==> config.mk <==
export PLATFORM = asap7
export DESIGN_NAME = mem_access_stage
export DESIGN_NICKNAME = d
export VERILOG_FILES = /design/src/rtl/mem_access_stage.sv
export SDC_FILE = /design/constraint.sdc
export NUM_CORES = 1
export LEC_CHECK = 0
export ABC_AREA = 0
export BUFFER_PORTS_ARGS = -buffer_cell BUFx2_ASAP7_75t_R
export CORE_ASPECT_RATIO = 2
export CORE_MARGIN = 1.5
export CORE_UTILIZATION = 45
export CORNER = TC
export DETAILED_ROUTE_END_ITERATION = 10
export GPL_ROUTABILITY_DRIVEN = 1
export PLACE_DENSITY = 0.72
export SYNTH_ARGS = -nofsm -noshare
export SYNTH_HDL_FRONTEND = slang
export SYNTH_SLANG_ARGS = --single-unit
export TNS_END_PERCENT = 30
==> constraint.sdc <==
# times in ps, capacitances in fF
create_clock -name clk -period 520 [get_ports clk]
set_input_delay 104 -clock clk [delete_from_list [all_inputs] [get_ports clk]]
set_output_delay 104 -clock clk [all_outputs]
set_load 5 [all_outputs]
==> src/rtl/mem_access_stage.sv <==
// Memory access stage: single loads/stores and LM/SM multi-word sequences
// against a one-request-at-a-time data memory with ack handshake.
module mem_access_stage (
  input  logic        clk,
  input  logic        reset,
  input  logic        in_valid,
  output logic        in_ready,
  input  logic [1:0]  op,
  input  logic        multi_load,
  input  logic [15:0] addr,
  input  logic [15:0] store_data,
  input  logic [7:0]  reg_mask,
  output logic [2:0]  rf_read_idx,
  input  logic [15:0] rf_read_data,
  output logic        mem_req,
  output logic        mem_we,
  output logic [15:0] mem_addr,
  output logic [15:0] mem_wdata,
  input  logic [15:0] mem_rdata,
  input  logic        mem_ack,
  output logic [15:0] MemData,
  output logic        mm_we,
  output logic [2:0]  mm_reg_idx,
  output logic        out_valid
);

  localparam logic [1:0] IDLE  = 2'b00;
  localparam logic [1:0] WAIT  = 2'b01;
  localparam logic [1:0] MULTI = 2'b10;

  logic [1:0]  state;
  logic [15:0] cur_addr;
  logic [15:0] wdata_q;
  logic [15:0] mem_data_q;
  logic        we_q;
  logic        lm_q;
  logic [7:0]  mask_q;
  logic [2:0]  idx;
  logic [2:0]  mm_idx_q;
  logic        mm_we_q;
  logic        done_q;
  logic        accept;
  logic        last;

  // lowest set bit wins so words go out in ascending register order
  always_comb begin
    idx = '0;
    for (int i = 7; i >= 0; i--) begin
      if (mask_q[i]) idx = 3'(i);
    end
  end

  assign in_ready    = (state == IDLE);
  assign accept      = in_valid && in_ready;
  assign last        = (mask_q & ~(8'd1 << idx)) == 8'd0;
  assign mem_req     = (state == WAIT) || (state == MULTI);
  assign mem_addr    = cur_addr;
  assign rf_read_idx = idx;
  assign MemData     = mem_data_q;
  assign mm_we       = mm_we_q;
  assign mm_reg_idx  = mm_idx_q;
  assign out_valid   = done_q;

  // decoded from state so an async reset drops them without a clock
  always_comb begin
    mem_we    = 1'b0;
    mem_wdata = wdata_q;
    unique case (1'b1)
      state == WAIT: mem_we = we_q;
      state == MULTI: begin
        mem_we    = !lm_q;
        mem_wdata = rf_read_data;
      end
      default: ;
    endcase
  end

  always_ff @(posedge clk or negedge reset) begin
    if (!reset) begin
      state      <= IDLE;
      cur_addr   <= '0;
      wdata_q    <= '0;
      mem_data_q <= '0;
      we_q       <= 1'b0;
      lm_q       <= 1'b0;
      mask_q     <= '0;
      mm_idx_q   <= '0;
      mm_we_q    <= 1'b0;
      done_q     <= 1'b0;
    end else begin
      done_q  <= 1'b0;
      mm_we_q <= 1'b0;
      unique case (state)
        IDLE: begin
          if (accept) begin
            unique case (op)
              2'b00: done_q <= 1'b1;
              2'b01, 2'b10: begin
                cur_addr <= addr;
                we_q     <= op[1];
                wdata_q  <= store_data;
                state    <= WAIT;
              end
              default: begin
                if (reg_mask == 8'd0) begin
                  done_q <= 1'b1;
                end else begin
                  cur_addr <= addr;
                  mask_q   <= reg_mask;
                  lm_q     <= multi_load;
                  state    <= MULTI;
                end
              end
            endcase
          end
        end
        WAIT: begin
          if (mem_ack) begin
            if (!we_q) mem_data_q <= mem_rdata;
            done_q <= 1'b1;
            state  <= IDLE;
          end
        end
        MULTI: begin
          if (mem_ack) begin
            if (lm_q) begin
              mem_data_q <= mem_rdata;
              mm_we_q    <= 1'b1;
              mm_idx_q   <= idx;
            end
            mask_q[idx] <= 1'b0;
            cur_addr    <= cur_addr + 16'd1;
            if (last) begin
              done_q <= 1'b1;
              state  <= IDLE;
            end
          end
        end
        default: state <= IDLE;
      endcase
    end
  end

endmodule

==> flow_metrics.py, run 1 <==
metrics = {
    "sta": {
        "hold_violations": 0,
        "setup_tns_ps": 0,
        "maxSlewHeadroom_pct": 43.33,
        "fin_crit_sh_pct": 87.57,
        "worst_slew_pin_slew_ps": 181.3,
        "min_period_ps": 455.4,
        "timing.fmax_mhz": 2196,
        "whs_ps": 59.73,
        "slew_viol_final": 0,
        "fin_skew_ps": 3.487,
        "setup_viol": 0,
        "rsz0062_at_grt": "false",
    },
    "route": {
        "vias": 4249,
        "drt_pass1_iterations": 2,
        "wl_m2_um": 422,
        "route.m4.wl_um": 135,
        "drt_iter0_drc": 103,
        "wl_um": 1288,
        "route.detailed.drc": 0,
        "ant_nets": 0,
        "m3_length_um": 663,
        "wl_per_cell_um": 1.819,
        "viasPerCell": 6.001,
    },
    "floorplan": {
        "die_w_um": 10.71,
        "row_count": 56,
        "start_util_pct": 46.14,
        "die_area_um2": 197.2,
        "top_level_ports": 138,
        "die_h_um": 18.42,
        "core_area_um2": 115.9,
    },
    "clock_tree": {
        "cts_made_buffers": 9,
        "cts_resized": 0,
        "hold_buffers": 0,
        "cts_buffer_depth": 2,
        "cts_sinks": 65,
        "clkLatencyLatePin_ps": 62,
        "clkTransAtPathRegs_ps": 22,
        "cts_setup_buffers": 0,
        "cts_tree": "built",
        "clockRootBuffer": "BUFx4",
        "h-tree-depth": 3,
    },
    "global_route": {
        "grtUsagem4_pct": 3.866,
        "top_usage_layer": "M3",
        "gr-total-overflow": 0,
        "grt_util_m3_pct": 16.91,
        "track_usage_pct": 8.083,
        "grt_first_pass_wirelength_um": 2039,
        "grt_use_m2_pct": 15.34,
        "grt_max_degree": 41,
        "grt_pass1_vias": 4165,
    },
    "worst_setup_path": {
        "path_buf_inv": 2,
        "required_ps": 416,
        "slowest_delay_ps": 90,
        "critPathCaptureType": "output port",
        "crit_slowest_cell": "AND2x2",
        "crit_fanout": 40,
        "worst_setup_path_start_kind": "flip-flop",
        "crit_arrival_ps": 351,
        "crit_chain": "INVx1 > AND2x2 > NOR2x1 > AO21x1 > BUFx2",
        "critPathTopFamily": "simple AND/OR/NAND/NOR gates",
        "path_class": "reg2out",
    },
    "synthesis": {
        "yosys-top-cells-area": "DFFASRHQNx1 (46%), AO21x1 (13%), NOR2x1 (9.0%)",
        "synth_comb_area_leader": "compound AO/OA/AOI/OAI gates",
        "syn_avg_cell_area_um2": 0.1347,
        "yosys.area_share.adder_pct": 0,
        "synth.distinct_cells": 30,
        "yosys_register_bits": 65,
        "syn_area_um2": 53.49,
        "yosys_warnings": 1,
        "synth_compound_area_share_pct": 26.55,
        "netlist_instances": 397,
        "synth_top_area_share_pct": 46.06,
        "synth_top_cell_by_area": "DFFASRHQNx1",
        "synthSimpleGateAreaFrac_pct": 19.30,
        "yosysSeqAreaShare_pct": 46.06,
        "synthXorXnorAreaFrac_pct": 0.5996,
    },
    "run_status": {
        "outcome": "completed",
    },
    "finish": {
        "drive_gt1_share_pct": 32.89,
        "syn2layout_area_growth_pct": 31.21,
        "multi_input_area_um2": 24.84,
        "nFillCells": 683,
        "seq_area_um2": 24.64,
        "diodes": 0,
        "nets": 670,
    },
    "placed_design": {
        "hpwl_um": 1048,
        "port_buffers": 137,
        "gp_congestion": 0.5352,
    },
    "hold_path": {
        "hp-class": "in2reg",
    },
    "power_and_ir_drop": {
        "ir_drop_v": 0.002888,
        "power_density_nw_per_um2": 14540,
        "p_leak_nw": 44.54,
    },
    "job": {
        "maxCapViolCount": 0,
    },
}
Yosys cell counts:
cell / n
AO22x1: 11
AND3x1: 12
NAND2x1: 12
AOI211x1: 1
OR3x1: 13
AOI22x1: 3
AO32x1: 2
TIEHIx1: 1
AO221x1: 1
DFFASRHQNx1: 65
OA22x2: 1
NOR2x1: 55
OR3x2: 1
OAI21x1: 5
OA21x2: 17
AND2x2: 7
OR4x1: 3
BUFx2: 22
AOI221x1: 1
AO21x1: 82
OAI22x1: 2
BUFx3: 2
OR5x1: 3
INVx1: 50
OR2x2: 3
AOI21x1: 8
AND4x1: 4
OA211x2: 6
AND5x1: 2
XOR2x2: 2
area by class of cell:
cell class / instances / share of cell area [%]
multi-input cells: 257 / 35.40
well taps: 112 / 4.653
tie cells: 65 / 4.051
clock buffers: 13 / 2.347
clock inverters: 3 / 0.3531
flip-flops and latches: 65 / 35.11
repair buffers: 143 / 14.98
inverters: 50 / 3.116
kinds of logic (layout without fill, tap and decap cells):
family,Yosys count,after routing
compound gates,140,140
xor+xnor,2,2
buf+inv,74,209
flops,65,65
other cells,1,65
simple gates,115,115
sequential cells by signal, indices dropped and copies added, names as in the netlist:
signal / cells
MemData: 16
lm_q: 1
mask_q: 8
mem_addr: 16
mm_reg_idx: 3
mm_we: 1
out_valid: 1
state: 2
wdata_q: 16
we_q: 1
layer usage:
metal  vias to the layer above  share of wire (%)
M4                          65                 10
M6                           0                  0
M2                        2251                 33
M3                         264                 51
M5                           0                5.2
M1                        1669                  -
M7                           -                  0
cell usage in the layout (no fill, tap or decap), types with 7 or more instances in the layout:
cell type / netlist / final
AO22x1: 11 / 11
TIEHIx1: 1 / 65
OA21x2: 17 / 17
AND3x1: 12 / 12
NAND2x1: 12 / 12
AO21x1: 82 / 82
BUFx2: 22 / 137
NOR2x1: 55 / 55
AOI21x1: 8 / 8
BUFx4: 0 / 9
AND2x2: 7 / 7
INVx1: 50 / 50
OR3x1: 13 / 13
DFFASRHQNx1: 65 / 65
power breakdown:
part	internal (mW)	leakage, nW	total [mW]	switching [mW]
combinational	0.244	31.1	0.588	0.344
sequential	0.246	11.1	0.318	0.0721
clock	0.0607	2.38	0.114	0.0537
per-stage QoR:
step / total power [mW] / std cells / setup WS (ps) / util [%] / instance area, um^2
floorplan: 0.7808 / 461 / 161.5 / - / 56.29
global placement: 0.9055 / 692 / 134.6 / 58.90 / 68.29
detailed placement: 0.9125 / 692 / 126.4 / 58.90 / 68.29
CTS: 1.026 / 708 / 66.28 / 60.54 / 70.19
global route: 1.061 / 708 / 48.49 / 60.54 / 70.19
finish: 1.020 / 708 / 64.61 / 60.54 / 70.19
worst paths after layout:
path,startpoint,endpoint,slack (ps),cells past startpoint
max,state[1],mem_wdata[11],65,5
min,store_data[9],wdata_q[9],60,2
max reg2reg,state[1],MemData[8],127,7
min reg2reg,mem_addr[14],mem_addr[14],60,1
max in group asynchronous,reset,MemData[13],337,2
min in group asynchronous,reset,wdata_q[2],67,1
(Power assumes the default switching activity.)
==> inputs of run 2 (changes only) <==
--- a/config.mk
+++ b/config.mk
@@ -11,8 +11,8 @@
 export CORE_MARGIN = 1.5
 export CORE_UTILIZATION = 45
 export CORNER = TC
+export CTS_BUF_LIST = BUFx4_ASAP7_75t_R BUFx8_ASAP7_75t_R
 export DETAILED_ROUTE_END_ITERATION = 10
-export GPL_ROUTABILITY_DRIVEN = 1
 export PLACE_DENSITY = 0.72
 export SYNTH_ARGS = -nofsm -noshare
 export SYNTH_HDL_FRONTEND = slang
==> run 2 against run 1 <==
  * Non-clock buffer count unchanged
  * Critical endpoint unchanged
  * Worst hold slack about the same
  * Largest power group unchanged
  * Combinational power about the same
  * Critical path type unchanged
  * Clock skew increased by 0.10 ps
  * Largest cell class unchanged
==> flow_metrics.py, run 2 (same netlist as run 1, synthesis figures left out) <==
metrics = {
    "floorplan": {
        "die_w_um": 10.71,
        "die_h_um": 18.42,
        "die_area_um2": 197.2,
        "top_level_ports": 138,
        "row_count": 56,
        "core_area_um2": 115.9,
        "start_util_pct": 46.14,
    },
    "hold_path": {
        "hp-class": "in2reg",
    },
    "clock_tree": {
        "cts_tree": "built",
        "cts_buffer_depth": 2,
        "clkTransAtPathRegs_ps": 22,
        "cts_setup_buffers": 0,
        "hold_buffers": 0,
        "clockRootBuffer": "BUFx4",
        "cts_resized": 0,
        "h-tree-depth": 3,
        "clkLatencyLatePin_ps": 62,
        "cts_made_buffers": 9,
        "cts_sinks": 65,
    },
    "finish": {
        "nFillCells": 685,
        "diodes": 0,
        "nets": 670,
        "syn2layout_area_growth_pct": 30.93,
        "final_cell_area_um2": 70.04,
        "final_common_cell": "BUFx2",
        "drive_gt1_share_pct": 32.89,
        "layout_common_cells": "BUFx2 (137), AO21x1 (82), DFFASRHQNx1 (65), TIEHIx1 (65), NOR2x1 (55)",
    },
    "worst_setup_path": {
        "required_ps": 416,
        "path_class": "reg2out",
        "worst_setup_path_start_kind": "flip-flop",
        "crit_arrival_ps": 352,
        "crit_fanout": 40,
        "critPathCaptureType": "output port",
    },
    "sta": {
        "fin_crit_sh_pct": 87.61,
        "worst_slew_pin_slew_ps": 181.4,
        "timing.fmax_mhz": 2195,
        "hold_violations": 0,
        "rsz0062_at_grt": "false",
        "setup_viol": 0,
        "min_period_ps": 455.5,
        "setup_tns_ps": 0,
        "maxSlewHeadroom_pct": 43.33,
        "slew_viol_final": 0,
        "fin_skew_ps": 3.587,
    },
    "route": {
        "drt_pass1_iterations": 2,
        "vias": 4260,
        "wl_um": 1289,
        "viasPerCell": 6.017,
        "wl_per_cell_um": 1.821,
        "drt_iter0_drc": 106,
        "route.detailed.drc": 0,
        "ant_nets": 0,
    },
    "global_route": {
        "grt_first_pass_wirelength_um": 2037,
        "track_usage_pct": 8.062,
        "gr-total-overflow": 0,
        "grt_max_degree": 41,
        "grt_pass1_vias": 4168,
    },
    "power_and_ir_drop": {
        "p_int_mw": 0.5431,
        "p_leak_nw": 44.29,
        "p_switching_mw": 0.4699,
        "power_density_nw_per_um2": 14460,
        "ir_drop_v": 0.002870,
        "comb_power_share_pct": 58.1,
        "swShare_pct": 46.38,
        "pwr-share-seq_pct": 31.4,
        "clockPowerShare_pct": 10.5,
    },
    "run_status": {
        "outcome": "completed",
    },
    "placed_design": {
        "gp_congestion": 0.5352,
        "hpwl_um": 1048,
        "port_buffers": 137,
        "dpl-instance-area_um2": 68.29,
    },
    "job": {
        "maxCapViolCount": 0,
    },
}
[run 2: layout make-up]
| class | instances | area [um^2] | share of cell area (%) |
|---|---|---|---|
| inverter | 50 | 2.187 | 3.122 |
| clock buffer | 12 | 1.443 | 2.061 |
| tap | 112 | 3.266 | 4.663 |
| multi-input combinational | 257 | 24.84 | 35.47 |
| clock inverter | 4 | 0.3062 | 0.4371 |
| tie | 65 | 2.843 | 4.059 |
| sequential | 65 | 24.64 | 35.18 |
| timing repair buffer | 143 | 10.51 | 15.01 |
[run 2: worst max-delay path, stage by stage, from the launching register on]
cell	delay (ps)
DFFASRHQNx1	72
INVx1	30
AND2x2	90
NOR2x1	29
AO21x1	27
BUFx2	28
[run 2: routing by layer]
metal	wire length (um)	vias to the layer above	part of all wire, %	track usage [%]
M4	135	67	10	3.679
M6	0	0	0	0
M5	68	0	5.3	3.449
M1	-	1669	-	-
M7	0	-	0	0
M2	423	2264	33	15.34
M3	662	260	51	16.91
[run 2: power groups by stage]
stage	logic [mW]	registers [mW]	clock network (mW)
after floorplan	0.475	0.306	0
after global placement	0.585	0.320	0
after detailed placement	0.590	0.322	0
after CTS	0.592	0.318	0.109
after global routing	0.616	0.324	0.113
final	0.588	0.318	0.107
[run 2: final timing paths]
kind / startpoint / to / slack, ps / cells past startpoint
hold / removal: store_data[9] / wdata_q[9] / 60 / 2
hold reg to reg: mem_addr[14] / mem_addr[14] / 61 / 1
max in group asynchronous: reset / MemData[14] / 336 / 2
setup reg to reg: state[1] / MemData[4] / 127 / 7
min in group asynchronous: reset / wdata_q[2] / 67 / 1
setup / recovery: state[1] / mem_wdata[11] / 64 / 5
[run 2: metrics by stage]
step / hold slack [ps] / worst slack (ps) / power [mW] / util [%] / cells
floorplan: 57.79 / 161.5 / 0.7808 / - / 461
global placement: 60.34 / 134.6 / 0.9055 / 58.90 / 692
detailed placement: 61.42 / 126.4 / 0.9125 / 58.90 / 692
CTS: 57.53 / 66.36 / 1.019 / 60.41 / 708
global route: 55.23 / 48.85 / 1.053 / 60.41 / 708
finish: 59.78 / 64.45 / 1.013 / 60.41 / 708
==> inputs of run 3 (changes only) <==
--- a/config.mk
+++ b/config.mk
@@ -9,11 +9,11 @@
 export BUFFER_PORTS_ARGS = -buffer_cell BUFx2_ASAP7_75t_R
 export CORE_ASPECT_RATIO = 2
 export CORE_MARGIN = 1.5
-export CORE_UTILIZATION = 45
+export CORE_UTILIZATION = 40
 export CORNER = TC
 export CTS_BUF_LIST = BUFx4_ASAP7_75t_R BUFx8_ASAP7_75t_R
 export DETAILED_ROUTE_END_ITERATION = 10
-export PLACE_DENSITY = 0.72
+export PLACE_DENSITY = 0.65
 export SYNTH_ARGS = -nofsm -noshare
 export SYNTH_HDL_FRONTEND = slang
 export SYNTH_SLANG_ARGS = --single-unit
==> run 3 against run 2 <==
  * Sequential power is essentially flat
  * Critical path type unchanged
  * Largest cell class unchanged
  * Via count is 0.80% higher
  * Flip-flop and latch count stayed put
==> flow_metrics.py, run 3 (same netlist as run 1, synthesis figures left out) <==
metrics = {
    "floorplan": {
        "row_count": 60,
        "die_w_um": 11.18,
        "core_area_um2": 132.1,
        "start_util_pct": 40.50,
        "top_level_ports": 138,
        "die_area_um2": 216.3,
        "die_h_um": 19.35,
    },
    "clock_tree": {
        "clockRootBuffer": "BUFx4",
        "hold_buffers": 0,
        "cts_made_buffers": 9,
        "cts_sinks": 65,
        "cts_setup_buffers": 0,
        "clkTransAtPathRegs_ps": 25,
        "cts_tree": "built",
        "cts_buffer_depth": 2,
        "cts_resized": 0,
        "clkLatencyLatePin_ps": 64,
        "h-tree-depth": 3,
    },
    "worst_setup_path": {
        "crit_arrival_ps": 344,
        "crit_start": "state[1]",
        "required_ps": 416,
        "reg2reg_slack_ps": 133,
        "reg2regPathDepth": 6,
        "worst_setup_path_start_kind": "flip-flop",
        "r2r_end": "mem_addr[4]",
        "critPathCaptureType": "output port",
        "cp-endpoint": "mem_wdata[13]",
        "path_class": "reg2out",
        "r2r-start": "state[1]",
        "crit_fanout": 37,
    },
    "placed_design": {
        "hpwl_um": 1058,
        "gp_congestion": 0.5501,
        "port_buffers": 137,
    },
    "run_status": {
        "outcome": "completed",
    },
    "power_and_ir_drop": {
        "p_leak_nw": 44.15,
        "power_density_nw_per_um2": 14300,
        "ir_drop_v": 0.002786,
    },
    "sta": {
        "slew_viol_final": 0,
        "setup_viol": 0,
        "timing.fmax_mhz": 2233,
        "fin_crit_sh_pct": 86.13,
        "min_period_ps": 447.9,
        "setup_tns_ps": 0,
        "worst_slew_pin_slew_ps": 218.5,
        "hold_violations": 0,
        "maxSlewHeadroom_pct": 31.72,
        "rsz0062_at_grt": "false",
        "fin_skew_ps": 4.894,
    },
    "route": {
        "wl_um": 1311,
        "route.detailed.drc": 0,
        "viasPerCell": 5.981,
        "drt_pass1_iterations": 2,
        "wl_per_cell_um": 1.826,
        "vias": 4294,
        "ant_nets": 0,
        "drt_iter0_drc": 78,
    },
    "finish": {
        "utilization_pct": 53.12,
        "final_common_cell": "BUFx2",
        "seq_area_um2": 24.64,
        "multi_input_area_um2": 24.84,
        "diodes": 0,
        "drive_gt1_share_pct": 33.11,
        "syn2layout_area_growth_pct": 31.18,
        "nFillCells": 779,
        "layout_common_cells": "BUFx2 (137), AO21x1 (82), DFFASRHQNx1 (65), TIEHIx1 (65), NOR2x1 (55)",
        "nets": 672,
    },
    "global_route": {
        "grt_max_degree": 48,
        "grt_first_pass_wirelength_um": 2073,
        "track_usage_pct": 7.432,
        "grt_pass1_vias": 4286,
        "gr-total-overflow": 0,
    },
    "job": {
        "maxCapViolCount": 0,
    },
    "hold_path": {
        "hp-class": "in2reg",
    },
}
run 3: cell types whose count changed in the layout (fill, tap and decap cells not counted):
cell / before / now
INVx2: 1 / 2
BUFx8: 3 / 0
INVx4: 2 / 1
BUFx3: 6 / 8
INVx5: 0 / 2
INVx3: 1 / 2
run 3: per-stage QoR:
step	hold WS (ps)	instance area [um^2]	setup slack, ps	power [mW]	instances
CTS	56.29	70.17	70.74	1.011	718
global placement	60.14	68.70	141.2	0.9108	702
finish	57.71	70.17	72.12	1.003	718
global route	53.17	70.17	55.05	1.042	718
detailed placement	61.17	68.70	133.6	0.9158	702
floorplan	57.79	56.29	161.5	0.7808	461
run 3: worst min-delay path by stage:
| stage | startpoint | end | slack (ps) | cells past startpoint |
|---|---|---|---|---|
| floorplan | mem_addr[14] | mem_addr[14] | 58 | 1 |
| global placement | mem_addr[14] | mem_addr[14] | 60 | 1 |
| detailed placement | mem_addr[14] | mem_addr[14] | 61 | 1 |
| CTS | mem_rdata[9] | MemData[9] | 56 | 2 |
| global route | mem_rdata[9] | MemData[9] | 53 | 2 |
| finish | mem_rdata[9] | MemData[9] | 58 | 2 |
run 3: layout make-up:
type | instances | share of cell area [%]
multi-input combinational | 257 | 35.40
sequential | 65 | 35.11
timing repair buffer | 145 | 15.23
tap | 120 | 4.986
tie | 65 | 4.052
inverter | 50 | 3.117
clock buffer | 9 | 1.309
clock inverter | 7 | 0.7895
run 3: power breakdown:
part	internal (mW)	switching, mW	leakage (nW)
logic	0.246	0.345	31.4
clock network	0.0369	0.0579	1.69
registers	0.246	0.0719	11.1
total	0.529	0.475	44.1
run 3: routing by layer:
metal | track usage [%] | vias to the layer above | wire, um
M7 | 0 | - | 0
M4 | 3.517 | 61 | 123
M6 | 0 | 0 | 0
M5 | 2.979 | 0 | 68
M2 | 13.96 | 2329 | 443
M1 | - | 1673 | -
M3 | 15.84 | 231 | 676
run 3: worst max-delay path, cell delays in order, from the launching register on:
cell and delay, ps:
DFFASRHQNx1 73, INVx1 29, AND2x2 88, NOR2x1 27, AO21x1 27, BUFx2 28
